Note: the PDK is modified. The flow below ran on ASAP7 with modified .lib files, in which the cells' delays, pin capacitances and power were randomly rescaled. The results are therefore not those of the original ASAP7. The other PDK files (.lef, .gds, wire RC) are unchanged.

==> config.mk <==
export PLATFORM = asap7
export DESIGN_NAME = mult_hilo_ctrl
export DESIGN_NICKNAME = d
export VERILOG_FILES = /design/src/rtl/mult_hilo_ctrl.sv
export SDC_FILE = /design/constraint.sdc
export NUM_CORES = 1
export LEC_CHECK = 0
export BC_NLDM_LIB_FILES = /design/modified/asap7sc7p5t_AO_RVT_FF_nldm_211120.lib /design/modified/asap7sc7p5t_INVBUF_RVT_FF_nldm_220122.lib /design/modified/asap7sc7p5t_OA_RVT_FF_nldm_211120.lib /design/modified/asap7sc7p5t_SIMPLE_RVT_FF_nldm_211120.lib /design/modified/asap7sc7p5t_SEQ_RVT_FF_nldm_220123.lib
export BUFFER_PORTS_ARGS = -buffer_cell BUFx2_ASAP7_75t_R
export CAP_MARGIN = 20
export CORE_ASPECT_RATIO = 0.9
export CORE_MARGIN = 2
export CORE_UTILIZATION = 52
export CORNER = BC
export DETAILED_ROUTE_END_ITERATION = 10
export PLACE_DENSITY = 0.82
export SLEW_MARGIN = 20
export SYNTH_ARGS = -nofsm -noshare
export SYNTH_HDL_FRONTEND = slang
export SYNTH_SLANG_ARGS = --single-unit
export TNS_END_PERCENT = 10
==> constraint.sdc <==
# times in ps, capacitances in fF
create_clock -name clk -period 170 [get_ports clk]
set_clock_uncertainty 20 [all_clocks]
set_input_delay 25.5 -clock clk [delete_from_list [all_inputs] [get_ports clk]]
set_output_delay 25.5 -clock clk [all_outputs]
set_load 0.5 [all_outputs]
==> src/rtl/mult_hilo_ctrl.sv <==
// Sequencer between the control unit and the Booth multiplier: starts an op,
// captures the product into HI/LO on its single valid cycle, and serves MTHI/MTLO.
module mult_hilo_ctrl #(
    parameter int unsigned MULT_CYCLES = 32,
    parameter int unsigned MAX_WAIT    = 40
) (
    input  logic        clk,
    input  logic        reset,
    input  logic        mult_req,
    input  logic        hi_write,
    input  logic        lo_write,
    input  logic [31:0] reg_in,
    input  logic [31:0] msb_prod,
    input  logic [31:0] lsb_prod,
    input  logic        calculando,
    output logic        mult_start,
    output logic [31:0] hi_out,
    output logic [31:0] lo_out,
    output logic        busy,
    output logic        mult_done,
    output logic        mult_erro
);

    // Counter must cover both the nominal wait and the watchdog limit.
    localparam int unsigned CNT_MAX = (MAX_WAIT > MULT_CYCLES + 1) ? MAX_WAIT : MULT_CYCLES + 1;
    localparam int unsigned CNT_W   = $clog2(CNT_MAX + 1);
    localparam logic [CNT_W-1:0] WAIT_LAST = CNT_W'(MAX_WAIT - 1);

    typedef enum logic [2:0] {
        S_IDLE,
        S_START,
        S_WAIT,
        S_DONE,
        S_ERR
    } state_t;

    state_t           state;
    logic [CNT_W-1:0] wait_cnt;

    // calculando is only trusted in S_WAIT; the multiplier has no reset.
    always_ff @(posedge clk) begin
        if (reset) begin
            state      <= S_IDLE;
            wait_cnt   <= '0;
            hi_out     <= '0;
            lo_out     <= '0;
            mult_start <= 1'b0;
            busy       <= 1'b0;
            mult_done  <= 1'b0;
            mult_erro  <= 1'b0;
        end else begin
            mult_start <= 1'b0;
            mult_done  <= 1'b0;
            mult_erro  <= 1'b0;
            case (state)
                S_IDLE: begin
                    if (mult_req) begin
                        state      <= S_START;
                        mult_start <= 1'b1;
                        busy       <= 1'b1;
                    end else begin
                        if (hi_write) hi_out <= reg_in;
                        if (lo_write) lo_out <= reg_in;
                    end
                end
                S_START: begin
                    state    <= S_WAIT;
                    wait_cnt <= '0;
                end
                S_WAIT: begin
                    wait_cnt <= wait_cnt + CNT_W'(1);
                    if (!calculando) begin
                        hi_out    <= msb_prod;
                        lo_out    <= lsb_prod;
                        state     <= S_DONE;
                        mult_done <= 1'b1;
                    end else if (wait_cnt == WAIT_LAST) begin
                        state     <= S_ERR;
                        mult_erro <= 1'b1;
                    end
                end
                S_DONE, S_ERR: begin
                    state <= S_IDLE;
                    busy  <= 1'b0;
                end
                default: begin
                    state <= S_IDLE;
                    busy  <= 1'b0;
                end
            endcase
        end
    end

endmodule

==> asap7_excerpts/config.mk <==
# Excerpt of asap7/config.mk
# The design's config.mk overrides what is set with ?=.
export DONT_USE_CELLS          = *x1p*_ASAP7* *xp*_ASAP7*
export DONT_USE_CELLS          += SDF* ICG*
export IO_PLACER_H             ?= M4
export IO_PLACER_V             ?= M5
export PLACE_DENSITY ?= 0.60
export MIN_ROUTING_LAYER       ?= M2
export MIN_CLK_ROUTING_LAYER   ?= M4
export MAX_ROUTING_LAYER       ?= M7
==> asap7_excerpts/tech.lef <==
# Excerpt of asap7/lef/asap7_tech_1x_201209.lef
LAYER M2
  TYPE ROUTING ;
  DIRECTION HORIZONTAL ;
  WIDTH 0.018 ;
  PITCH 0.045 0.036 ;
END M2
LAYER M3
  TYPE ROUTING ;
  DIRECTION VERTICAL ;
  PITCH 0.036 ;
  WIDTH 0.018 ;
END M3
LAYER M4
  TYPE ROUTING ;
  DIRECTION HORIZONTAL ;
  PITCH 0.048 ;
  WIDTH 0.024 ;
END M4
LAYER M5
  TYPE ROUTING ;
  DIRECTION VERTICAL ;
  PITCH 0.048 ;
  WIDTH 0.024 ;
END M5
LAYER M6
  TYPE ROUTING ;
  DIRECTION HORIZONTAL ;
  PITCH 0.064 ;
  WIDTH 0.032 ;
END M6
LAYER M7
  TYPE ROUTING ;
  DIRECTION VERTICAL ;
  PITCH 0.064 ;
  WIDTH 0.032 ;
  TYPE ROUTING ;
  DIRECTION VERTICAL ;
END M7
# Excerpt of asap7/lef/asap7sc7p5t_28_R_1x_220121a.lef
SITE asap7sc7p5t
  CLASS CORE ;
  SIZE 0.054 BY 0.270 ;
END asap7sc7p5t
==> asap7_excerpts/setRC.tcl <==
# Excerpt of asap7/setRC.tcl
# kohm/um and fF/um, for estimates until the routed wires are extracted.
set_layer_rc -layer M2 -resistance 4.62311E-02 -capacitance 1.84542E-01
set_layer_rc -layer M3 -resistance 3.63251E-02 -capacitance 1.53955E-01
set_layer_rc -layer M4 -resistance 2.03083E-02 -capacitance 1.89434E-01
set_layer_rc -layer M5 -resistance 1.93005E-02 -capacitance 1.71593E-01
set_layer_rc -layer M6 -resistance 1.18619E-02 -capacitance 1.76146E-01
set_layer_rc -layer M7 -resistance 1.25311E-02 -capacitance 1.47030E-01
set_wire_rc -signal -resistance 3.23151E-02 -capacitance 1.73323E-01
set_wire_rc -clock -resistance 5.13971E-02 -capacitance 1.44549E-01
==> asap7_excerpts/modified/cells.lib <==
/* modified .lib (not the original values) */
/* An excerpt, not the whole library; the values are the modified ones that the flow read. Cells:
   for some kinds of gate, the type with the most total area after synthesis. Some cells of the
   worst setup path after layout are included. Delay tables are given for some arcs of that path,
   cut to the rows and columns near its slews and loads. The other tables are samples, cut to their
   first index points. Units and nominal conditions, the same in each file, are given once. Other
   cells, attributes and tables are omitted. */
/* /design/modified/asap7sc7p5t_AO_RVT_FF_nldm_211120.lib (modified) */
library (asap7sc7p5t_AO_RVT_FF_nldm_211120) {
  delay_model : table_lookup;
  capacitive_load_unit (1,ff);
  leakage_power_unit : "1pW";
  time_unit : "1ps";
  voltage_unit : "1V";
  input_threshold_pct_fall : 50;
  input_threshold_pct_rise : 50;
  nom_voltage : 0.77;
  output_threshold_pct_fall : 50;
  output_threshold_pct_rise : 50;
  slew_lower_threshold_pct_fall : 10;
  slew_lower_threshold_pct_rise : 10;
  slew_upper_threshold_pct_fall : 90;
  slew_upper_threshold_pct_rise : 90;
  lu_table_template (delay_template_7x7_x1) {
    variable_1 : input_net_transition;
    variable_2 : total_output_net_capacitance;
  }
  power_lut_template (power_template_7x7_x1) {
    variable_1 : input_transition_time;
    variable_2 : total_output_net_capacitance;
  }
  cell (AO21x1_ASAP7_75t_R) {
    area : 0.08748;
    pin (Y) {
      direction : output;
      function : "(A1 * A2) + (B)";
      timing () {
        related_pin : "A2";
        timing_sense : positive_unate;
        timing_type : combinational;
        cell_fall (delay_template_7x7_x1) {
          index_1 ("20, 40");
          index_2 ("0.72, 1.44");
          values ( \
            "20.1145, 22.636", \
            "24.3458, 26.9397" \
          );
        }
      }
    }
    pin (A1) {
      direction : input;
      capacitance : 0.576607;
    }
    pin (A2) {
      direction : input;
      capacitance : 0.589781;
    }
    pin (B) {
      direction : input;
      capacitance : 0.590051;
    }
  }
  cell (AOI221x1_ASAP7_75t_R) {
    area : 0.20412;
    leakage_power () {
      value : 53.2457;
    }
    pin (Y) {
      direction : output;
      function : "(!A1 * !B1 * !C) + (!A1 * !B2 * !C) + (!A2 * !B1 * !C) + (!A2 * !B2 * !C)";
      internal_power () {
        related_pin : "C";
        when : "(!A1 * !A2 * !B1 * !B2)";
        rise_power (power_template_7x7_x1) {
          index_1 ("5, 10");
          index_2 ("0.72, 1.44, 2.88");
          values ( \
            "0.337234, 0.341343, 0.344899", \
            "0.328994, 0.333244, 0.335228" \
          );
        }
      }
    }
    pin (A1) {
      direction : input;
      capacitance : 0.907367;
    }
    pin (A2) {
      direction : input;
      capacitance : 0.864629;
    }
    pin (B1) {
      direction : input;
      capacitance : 0.909594;
    }
    pin (B2) {
      direction : input;
      capacitance : 0.871594;
    }
    pin (C) {
      direction : input;
      capacitance : 0.886607;
    }
  }
}
/* /design/modified/asap7sc7p5t_INVBUF_RVT_FF_nldm_220122.lib (modified) */
library (asap7sc7p5t_INVBUF_RVT_FF_nldm_211120) {
  lu_table_template (delay_template_7x7_x1) {
    variable_1 : input_net_transition;
    variable_2 : total_output_net_capacitance;
  }
  cell (BUFx2_ASAP7_75t_R) {
    area : 0.0729;
    leakage_power () {
      value : 72.1922;
    }
    pin (Y) {
      direction : output;
      function : "A";
      timing () {
        related_pin : "A";
        timing_sense : positive_unate;
        timing_type : combinational;
        cell_rise (delay_template_7x7_x1) {
          index_1 ("5, 10");
          index_2 ("1.44, 2.88, 5.76");
          values ( \
            "8.08479, 9.54185, 12.1255", \
            "9.05625, 10.5096, 13.0949" \
          );
        }
      }
    }
    pin (A) {
      direction : input;
      capacitance : 0.461634;
    }
  }
  cell (INVx1_ASAP7_75t_R) {
    area : 0.04374;
    leakage_power () {
      value : 15.3296;
    }
    pin (Y) {
      direction : output;
      function : "!A";
      timing () {
        related_pin : "A";
        timing_sense : negative_unate;
        timing_type : combinational;
        cell_rise (delay_template_7x7_x1) {
          index_1 ("5, 10, 20");
          index_2 ("0.72, 1.44");
          values ( \
            "3.91253, 5.40021", \
            "5.02593, 6.66703", \
            "6.60162, 8.7815" \
          );
        }
      }
    }
    pin (A) {
      direction : input;
      capacitance : 0.574321;
    }
  }
}
/* /design/modified/asap7sc7p5t_OA_RVT_FF_nldm_211120.lib (modified) */
library (asap7sc7p5t_OA_RVT_FF_nldm_211120) {
  lu_table_template (delay_template_7x7_x1) {
    variable_1 : input_net_transition;
    variable_2 : total_output_net_capacitance;
  }
  cell (OA21x2_ASAP7_75t_R) {
    area : 0.10206;
    leakage_power () {
      value : 48.5411;
    }
    pin (Y) {
      direction : output;
      function : "(A1 * B) + (A2 * B)";
      timing () {
        related_pin : "A1";
        timing_sense : positive_unate;
        timing_type : combinational;
        cell_rise (delay_template_7x7_x1) {
          index_1 ("5, 10, 20");
          index_2 ("1.44, 2.88, 5.76");
          values ( \
            "11.9929, 13.9333, 17.2571", \
            "13.1135, 15.0544, 18.3756", \
            "15.262, 17.1829, 20.4974" \
          );
        }
      }
    }
    pin (A1) {
      direction : input;
      capacitance : 0.618357;
    }
    pin (A2) {
      direction : input;
      capacitance : 0.64849;
    }
    pin (B) {
      direction : input;
      capacitance : 0.636321;
    }
  }
}
/* /design/modified/asap7sc7p5t_SIMPLE_RVT_FF_nldm_211120.lib (modified) */
library (asap7sc7p5t_SIMPLE_RVT_FF_nldm_250407) {
  lu_table_template (delay_template_7x7) {
    variable_1 : input_net_transition;
    variable_2 : total_output_net_capacitance;
  }
  power_lut_template (power_template_7x7) {
    variable_1 : input_transition_time;
    variable_2 : total_output_net_capacitance;
  }
  cell (AND2x2_ASAP7_75t_R) {
    area : 0.08748;
    cell_leakage_power : 42.9531;
    leakage_power () {
      value : 42.9531;
    }
    pin (Y) {
      direction : output;
      function : "(A * B)";
      internal_power () {
        related_pin : "B";
        rise_power (power_template_7x7) {
          index_1 ("5, 10");
          index_2 ("1.44, 2.88, 5.76");
          values ( \
            "0.427331, 0.441601, 0.455336", \
            "0.420869, 0.433343, 0.448467" \
          );
        }
      }
    }
    pin (A) {
      direction : input;
      capacitance : 0.407179;
    }
    pin (B) {
      direction : input;
      capacitance : 0.415448;
    }
  }
  cell (AND3x2_ASAP7_75t_R) {
    area : 0.10206;
    pin (Y) {
      direction : output;
      function : "(A * B * C)";
      timing () {
        related_pin : "C";
        timing_sense : positive_unate;
        timing_type : combinational;
        cell_fall (delay_template_7x7) {
          index_1 ("5, 10");
          index_2 ("1.44, 2.88");
          values ( \
            "9.06232, 10.5389", \
            "10.2455, 11.7225" \
          );
        }
      }
    }
    pin (A) {
      direction : input;
      capacitance : 0.470971;
    }
    pin (B) {
      direction : input;
      capacitance : 0.440881;
    }
    pin (C) {
      direction : input;
      capacitance : 0.464773;
    }
  }
  cell (NAND2x1_ASAP7_75t_R) {
    area : 0.08748;
    cell_leakage_power : 37.2416;
    leakage_power () {
      value : 37.2416;
    }
    pin (Y) {
      direction : output;
      function : "(!A) + (!B)";
      timing () {
        related_pin : "A";
        timing_sense : negative_unate;
        timing_type : combinational;
        cell_rise (delay_template_7x7) {
          index_1 ("5, 10");
          index_2 ("0.72, 1.44");
          values ( \
            "5.27336, 6.6349", \
            "6.38791, 7.75758" \
          );
        }
      }
    }
    pin (A) {
      direction : input;
      capacitance : 1.11135;
    }
    pin (B) {
      direction : input;
      capacitance : 1.11297;
    }
  }
  cell (NOR2x1_ASAP7_75t_R) {
    area : 0.08748;
    cell_leakage_power : 18.8079;
    leakage_power () {
      value : 18.8079;
    }
    pin (Y) {
      direction : output;
      function : "(!A * !B)";
      timing () {
        related_pin : "A";
        timing_sense : negative_unate;
        timing_type : combinational;
        cell_rise (delay_template_7x7) {
          index_1 ("5, 10, 20");
          index_2 ("0.72, 1.44");
          values ( \
            "7.2763, 9.30214", \
            "8.58328, 10.6738", \
            "10.2671, 12.7595" \
          );
        }
      }
    }
    pin (A) {
      direction : input;
      capacitance : 1.01318;
    }
    pin (B) {
      direction : input;
      capacitance : 1.0269;
    }
  }
  cell (OR3x1_ASAP7_75t_R) {
    area : 0.08748;
    cell_leakage_power : 63.3418;
    leakage_power () {
      value : 63.3418;
    }
    pin (Y) {
      direction : output;
      function : "(A) + (B) + (C)";
      timing () {
        related_pin : "A";
        timing_sense : positive_unate;
        timing_type : combinational;
        cell_fall (delay_template_7x7) {
          index_1 ("5, 10, 20");
          index_2 ("0.72, 1.44, 2.88");
          values ( \
            "20.159, 23.0311, 27.7946", \
            "21.5383, 24.3996, 29.1704", \
            "24.7285, 27.5875, 32.3585" \
          );
        }
      }
    }
    pin (A) {
      direction : input;
      capacitance : 0.47066;
    }
    pin (B) {
      direction : input;
      capacitance : 0.441495;
    }
    pin (C) {
      direction : input;
      capacitance : 0.465313;
    }
  }
  cell (OR5x1_ASAP7_75t_R) {
    area : 0.11664;
    pin (Y) {
      direction : output;
      function : "(A) + (B) + (C) + (D) + (E)";
      timing () {
        related_pin : "E";
        timing_sense : positive_unate;
        timing_type : combinational;
        cell_fall (delay_template_7x7) {
          index_1 ("10, 20");
          index_2 ("2.88, 5.76, 11.52");
          values ( \
            "45.5544, 55.0683, 71.5687", \
            "47.1781, 56.6777, 73.1788" \
          );
        }
      }
    }
    pin (A) {
      direction : input;
      capacitance : 0.408485;
    }
    pin (B) {
      direction : input;
      capacitance : 0.376184;
    }
    pin (C) {
      direction : input;
      capacitance : 0.374741;
    }
    pin (D) {
      direction : input;
      capacitance : 0.375034;
    }
    pin (E) {
      direction : input;
      capacitance : 0.404387;
    }
  }
}
/* /design/modified/asap7sc7p5t_SEQ_RVT_FF_nldm_220123.lib (modified) */
library (asap7sc7p5t_SEQ_RVT_FF_nldm_220123) {
  lu_table_template (delay_template_7x7) {
    variable_1 : input_net_transition;
    variable_2 : total_output_net_capacitance;
  }
  power_lut_template (passive_power_template_7x1) {
    variable_1 : input_transition_time;
  }
  cell (DFFHQNx1_ASAP7_75t_R) {
    area : 0.2916;
    leakage_power () {
      value : 125.079;
    }
    pin (QN) {
      direction : output;
      function : "IQN";
      timing () {
        related_pin : "CLK";
        timing_sense : non_unate;
        timing_type : rising_edge;
        cell_fall (delay_template_7x7) {
          index_1 ("5, 10");
          index_2 ("2.88, 5.76");
          values ( \
            "27.0176, 32.7766", \
            "28.0117, 33.7701" \
          );
        }
      }
    }
    pin (CLK) {
      direction : input;
      capacitance : 0.381067;
      internal_power () {
        when : "(!D * !QN)";
        fall_power (passive_power_template_7x1) {
          index_1 ("5, 10");
          values ( \
            "0.671543, 0.666122" \
          );
        }
      }
    }
    pin (D) {
      direction : input;
      capacitance : 0.453585;
    }
    ff (IQN,IQNN) {
      clocked_on : "CLK";
      next_state : "!D";
    }
  }
}
Results with the modified .lib:
After elaboration in Yosys (flattened, before gate mapping)
Index checks and enable logic that the tools add are counted.

Logic and storage cells: 51. Output and inout bits: 68. Bits of input ports: 102. Register bits after elaboration: 77.

Bitwise operators: 4. Equal/unequal tests: 9. Add/sub/neg operators: 1. Reductions and logical operators: 11. Multiplexer cells: 18.

Operators by type and width (number): two-way mux 32 bit (6); one-hot mux 32 bit (2 select lines) (2); one-hot mux 6 bit (2 select lines) (1); inequality test 2 bit, second input constant (5); two-way mux 3 bit (3); one-hot mux 3 bit (3 select lines) (1); AND reduction 4 bit (2); adder 6 x 1 -> 6 bit, second input constant (1); equality test 6 bit, second input constant (1); OR reduction 2 bit (3); two-way mux 1 bit (4); NOT 1 bit (4); AND reduction 2 bit (2); nonzero test 2 bit (2); equality test 3 x 1 -> 1 bit, second input constant (1); equality test 3 x 2 -> 1 bit, second input constant (1); logical NOT 3 bit (1); inequality test 3 bit, second input constant (1); OR reduction 3 bit (1); one-hot mux 1 bit (2 select lines) (1).

Depth between registers and ports, before layout
Depth after elaboration: 4. Mapped depth: 7. Depth with buffers taken out: 4.

Worst setup path after synthesis
No wires, ideal clock.

Path type: register to register. Start point: reg wait_cnt[1]. End point: reg state[1]. Path slack: 22.8 ps. Arrival: 124.7 ps. Required time: 147.6 ps. Cell stages (with the launch flop): 5. Buffers on the path: 0. Period minus slack after synthesis: 147.2 ps. Setup time: 2.4 ps. Cell sequence: DFFHQNx1 -> OR3x1 -> OR5x1 -> AO21x1 -> AND3x2.

Longest elaborated chain between the ends: 3.

Ends and longest elaborated chain: start: declaration (RTL line 38) `logic [CNT_W-1:0] wait_cnt;`; start signal: assignment (RTL line 71) `wait_cnt <= wait_cnt + CNT_W'(1);`; equality test 6 bit (RTL line 77) `end else if (wait_cnt == WAIT_LAST) begin`; inequality test 3 bit (no source line); AND reduction 2 bit (no source line); end signal: assignment (RTL line 75) `state <= S_DONE;`; end signal: assignment (RTL line 78) `state <= S_ERR;`; end signal: assignment (RTL line 83) `state <= S_IDLE;`; end: declaration (RTL line 37) `state_t state;`.

Every way passes these cells. A chain may end at the register's enable or synchronous reset.

Final worst setup path
Start point: reg wait_cnt[0]. End point: reg state[1].

The elaborated chain is that of the path after synthesis.

Cells and area after synthesis, for the excerpt's cell types
Cells by type: DFFHQNx1 (number 77, area 22.453 um^2); AOI221x1 (number 64, area 13.064 um^2); AND2x2 (number 66, area 5.774 um^2); OA21x2 (number 35, area 3.572 um^2); INVx1 (number 78, area 3.412 um^2); BUFx2 (number 43, area 3.135 um^2); OR3x1 (number 8, area 0.700 um^2); NAND2x1 (number 5, area 0.437 um^2); NOR2x1 (number 5, area 0.437 um^2); AO21x1 (number 3, area 0.262 um^2); OR5x1 (number 1, area 0.117 um^2); AND3x2 (number 1, area 0.102 um^2); other types (11) (number 86, area 9.871 um^2); total (number 472, area 63.336 um^2).

Cell delays on the worst setup path of the routed design
Loads are pin plus wire capacitance. Wire resistance can move a delay away from a plain table lookup.

Path type: register to register. Launch clock arrival: 27.0 ps.

Arcs: DFFHQNx1 (pins CLK->QN, edges rise->fall, input wire delay 0.0 ps, input slew 9.4 ps, load capacitance 3.82 fF, arc delay 29.6 ps, output arrival 56.7 ps); OR3x1 (pins A->Y, edges fall->fall, input wire delay 0.3 ps, input slew 19.7 ps, load capacitance 1.07 fF, arc delay 26.0 ps, output arrival 83.0 ps); OR5x1 (pins E->Y, edges fall->fall, input wire delay 0.1 ps, input slew 11.6 ps, load capacitance 3.23 fF, arc delay 46.7 ps, output arrival 129.8 ps); AO21x1 (pins A2->Y, edges fall->fall, input wire delay 0.5 ps, input slew 28.1 ps, load capacitance 0.58 fF, arc delay 21.3 ps, output arrival 151.7 ps); AND3x2 (pins C->Y, edges fall->fall, input wire delay 0.0 ps, input slew 8.4 ps, load capacitance 0.52 fF, arc delay 8.9 ps, output arrival 160.6 ps).

Arrival: 160.7 ps. Required time: 173.4 ps. Path slack: 12.7 ps.

Results with the modified .lib:
==> metrics.txt <==
Psw=about 0.44 mW; CP cell instances=OR3x1, OR5x1, AO21x1, AND3x2; Placed Area=77.1 um2; Worst slew margin=0.697; Least-Margin Pin Slew=around 97 ps; Die Y=14.5 um; largest net degree at the start of global routing=67; worst vdd ir=5.64 mV; type of origin of the critical path=register; CTS tree=done; internal cell power=about 1.2 mW; clock latency on the worst-skew pair=approximately 27 ps; area of the mapped netlist=63.3 um2; CTS Buf Count=9; WL/cell=between 2 and 2.5 um; Max Slew Vio Count=0; Clk pwr share=0.270; Post-Syn Nets=between 500 and 600; fillers=571; Antenna Nets Post-Route=0; FF+latch count, synth=77; input/output buffers=169; Final Power=approximately 1.7 mW; Hold Path Class=input pin to register; setup tns final=0 ps; Congestion Overflow GR=0; vias in the first global route=5104; run status=finished, final reports clean; Storage cell area=22.5 um2; slack of the critical path=about 13 ps; CP Capture Type=register; final setup fails=0; CP required=173 ps; Rows=38; ant diodes=0; Tcrit/Tclk final=0.925; largest area contributor in the netlist=DFFHQNx1; via count=between 5000 and 6000; fin nets=788; area grow syn2layout=30.9%; Critical Path AT=approximately 160 ps; Leak=between 30 and 40 nW; global-route wire length before repair=2.65 mm; multi-input logic area=34.3 um2; die area=approximately 230 um2; Min Hold Slack=0.353 ps; worst hold start=msb_prod[23]; GP Congestion=between 0.5 and 0.6; Clock Sink Count=77; DP HPWL=1.31 mm; synth warn=1; share of layout cells above drive strength 1=0.532; Pwr Density=20200 nW/um2; DRT iter0 DRCs=95; Crit Path Class=register to register; Min Clock Period, post-route=roughly 160 ps; Global Route Usage Sum=0.0904; top post-synthesis cells by area=DFFHQNx1 35%, AOI221x1 21%, AOI21x1 12%; routed wire length=1.72 mm; Crit-path slowest cell=OR5x1; Chip Width=15.6 um; sw frac=0.262; Syn Area/Cell=0.134 um2; Synth Instances=472; Place WS=17.2 ps; H-tree depth=3; power share of the sequential group=0.437; Final Hold Violating Endpoints=0; fmax=6.36 GHz; Via density=~7; Worst R2R Start=wait_cnt[0]; RSZ-0062 raised after global routing=no; Initial Utilization=0.534; Longest Clk Path Bufs=2; postcts setup bufs=0; critical path startpoint=wait_cnt[0]; drt drc=0; top cell type's share of synthesized area=0.355; drt first pass iters=4; Seq/Total Area, Yosys=0.355; Reg clk slew, reported paths=10 ps; core area=119 um2; largest fanout on the critical path=5; Critical Path Max Stage Delay=about 47 ps; combinational power share=0.293; # IOs=170; Yosys cell types=23; Clk Tree Root Cell=BUFx4; fin area=82.9 um2; Max-Cap Viols=0
==> layout by cell type (no fill, tap or decap) <==
cell type,n
BUFx2,224
INVx1,78
DFFHQNx1,77
AOI21x1,67
AND2x2,66
AOI221x1,64
OA21x2,35
BUFx3,14
BUFx4,9
AND3x1,8
OR3x1,8
BUFx6f,8
NOR2x1,5
NAND2x1,5
AO21x1,3
OAI21x1,2
OA211x2,2
INVx2,2
BUFx8,2
OR5x1,1
AND3x2,1
OR3x4,1
NOR3x1,1
AOI211x1,1
OR2x2,1
AO32x1,1
AND4x1,1
AND5x1,1
BUFx16f,1
INVx3,1
==> final timing paths <==
| path | end | slack [ps] | cells past startpoint |
|---|---|---|---|
| max | state[1] | 13 | 4 |
| min | hi_out[23] | 0.4 | 3 |
| max reg2reg | state[1] | 13 | 4 |
| min reg2reg | wait_cnt[4] | 11 | 2 |
==> cells in the mapped netlist, drive strengths merged <==
cell	number
AOI211	1
AO21	3
BUF	43
INV	78
NOR3	1
AO32	1
NAND2	5
AND4	1
DFFHQN	77
OR5	1
AOI221	64
OR2	1
OA21	35
NOR2	5
AND5	1
AND3	9
OA211	2
AND2	66
OAI21	2
OR3	9
AOI21	67
==> flip-flops by register name, summed over array words and instances (netlist names) <==
name,cells
busy,1
mult_erro,1
mult_start,1
hi_out,32
wait_cnt,6
mult_done,1
lo_out,32
state,3
==> layer usage <==
| layer | GRT usage | up-vias | routed length, um |
|---|---|---|---|
| M1 | - | 2060 | - |
| M2 | 0.187 | 2773 | 591 |
| M3 | 0.169 | 389 | 768 |
| M4 | 0.0418 | 129 | 211 |
| M5 | 0.0472 | 0 | 148 |
| M6 | 0 | 0 | 0 |
| M7 | 0 | - | 0 |
==> what timing repair did <==
action / 4_1_cts / 5_1_grt
resized for setup: 0 / 0
hold buffers: 50 / 5
endpoints found under the hold margin: 49 / 5
==> critical path: cells and delay by family, from the launching register on <==
kind / cells / cell delay (ps)
AND/OR/NAND/NOR: 3 / 82
flip-flops: 1 / 30
AO/OA/AOI/OAI: 1 / 21
==> area by class of cell <==
| cell class | count | area share |
|---|---|---|
| Multi-Input combinational cell | 274 | 0.414 |
| Sequential cell | 77 | 0.271 |
| Timing Repair Buffer | 246 | 0.226 |
| Inverter | 78 | 0.0411 |
| Tap cell | 76 | 0.0267 |
| Clock buffer | 12 | 0.0192 |
| Clock inverter | 3 | 0.00229 |
==> metrics by stage <==
stage,util,std cells
floorplan,-,472
global placement,0.651,696
detailed placement,0.651,696
CTS,0.696,761
global route,0.699,766
finish,0.699,766
==> cell families (layout without fill, tap and decap cells) <==
group / count (synthesis) / after routing / share of synthesized area
compound gates: 175 / 175 / 0.402
simple gates: 99 / 99 / 0.140
buf+inv: 121 / 339 / 0.103
flops: 77 / 77 / 0.355
==> power groups by stage <==
stage	clock network, mW	registers [mW]	logic (mW)
2_1_floorplan	0	0.742	0.303
3_3_place_gp	0	0.746	0.458
3_5_place_dp	0	0.747	0.463
4_1_cts	0.457	0.733	0.491
5_1_grt	0.482	0.734	0.516
6_report	0.452	0.732	0.491
No activity file was read; power rests on OpenSTA's default activity.
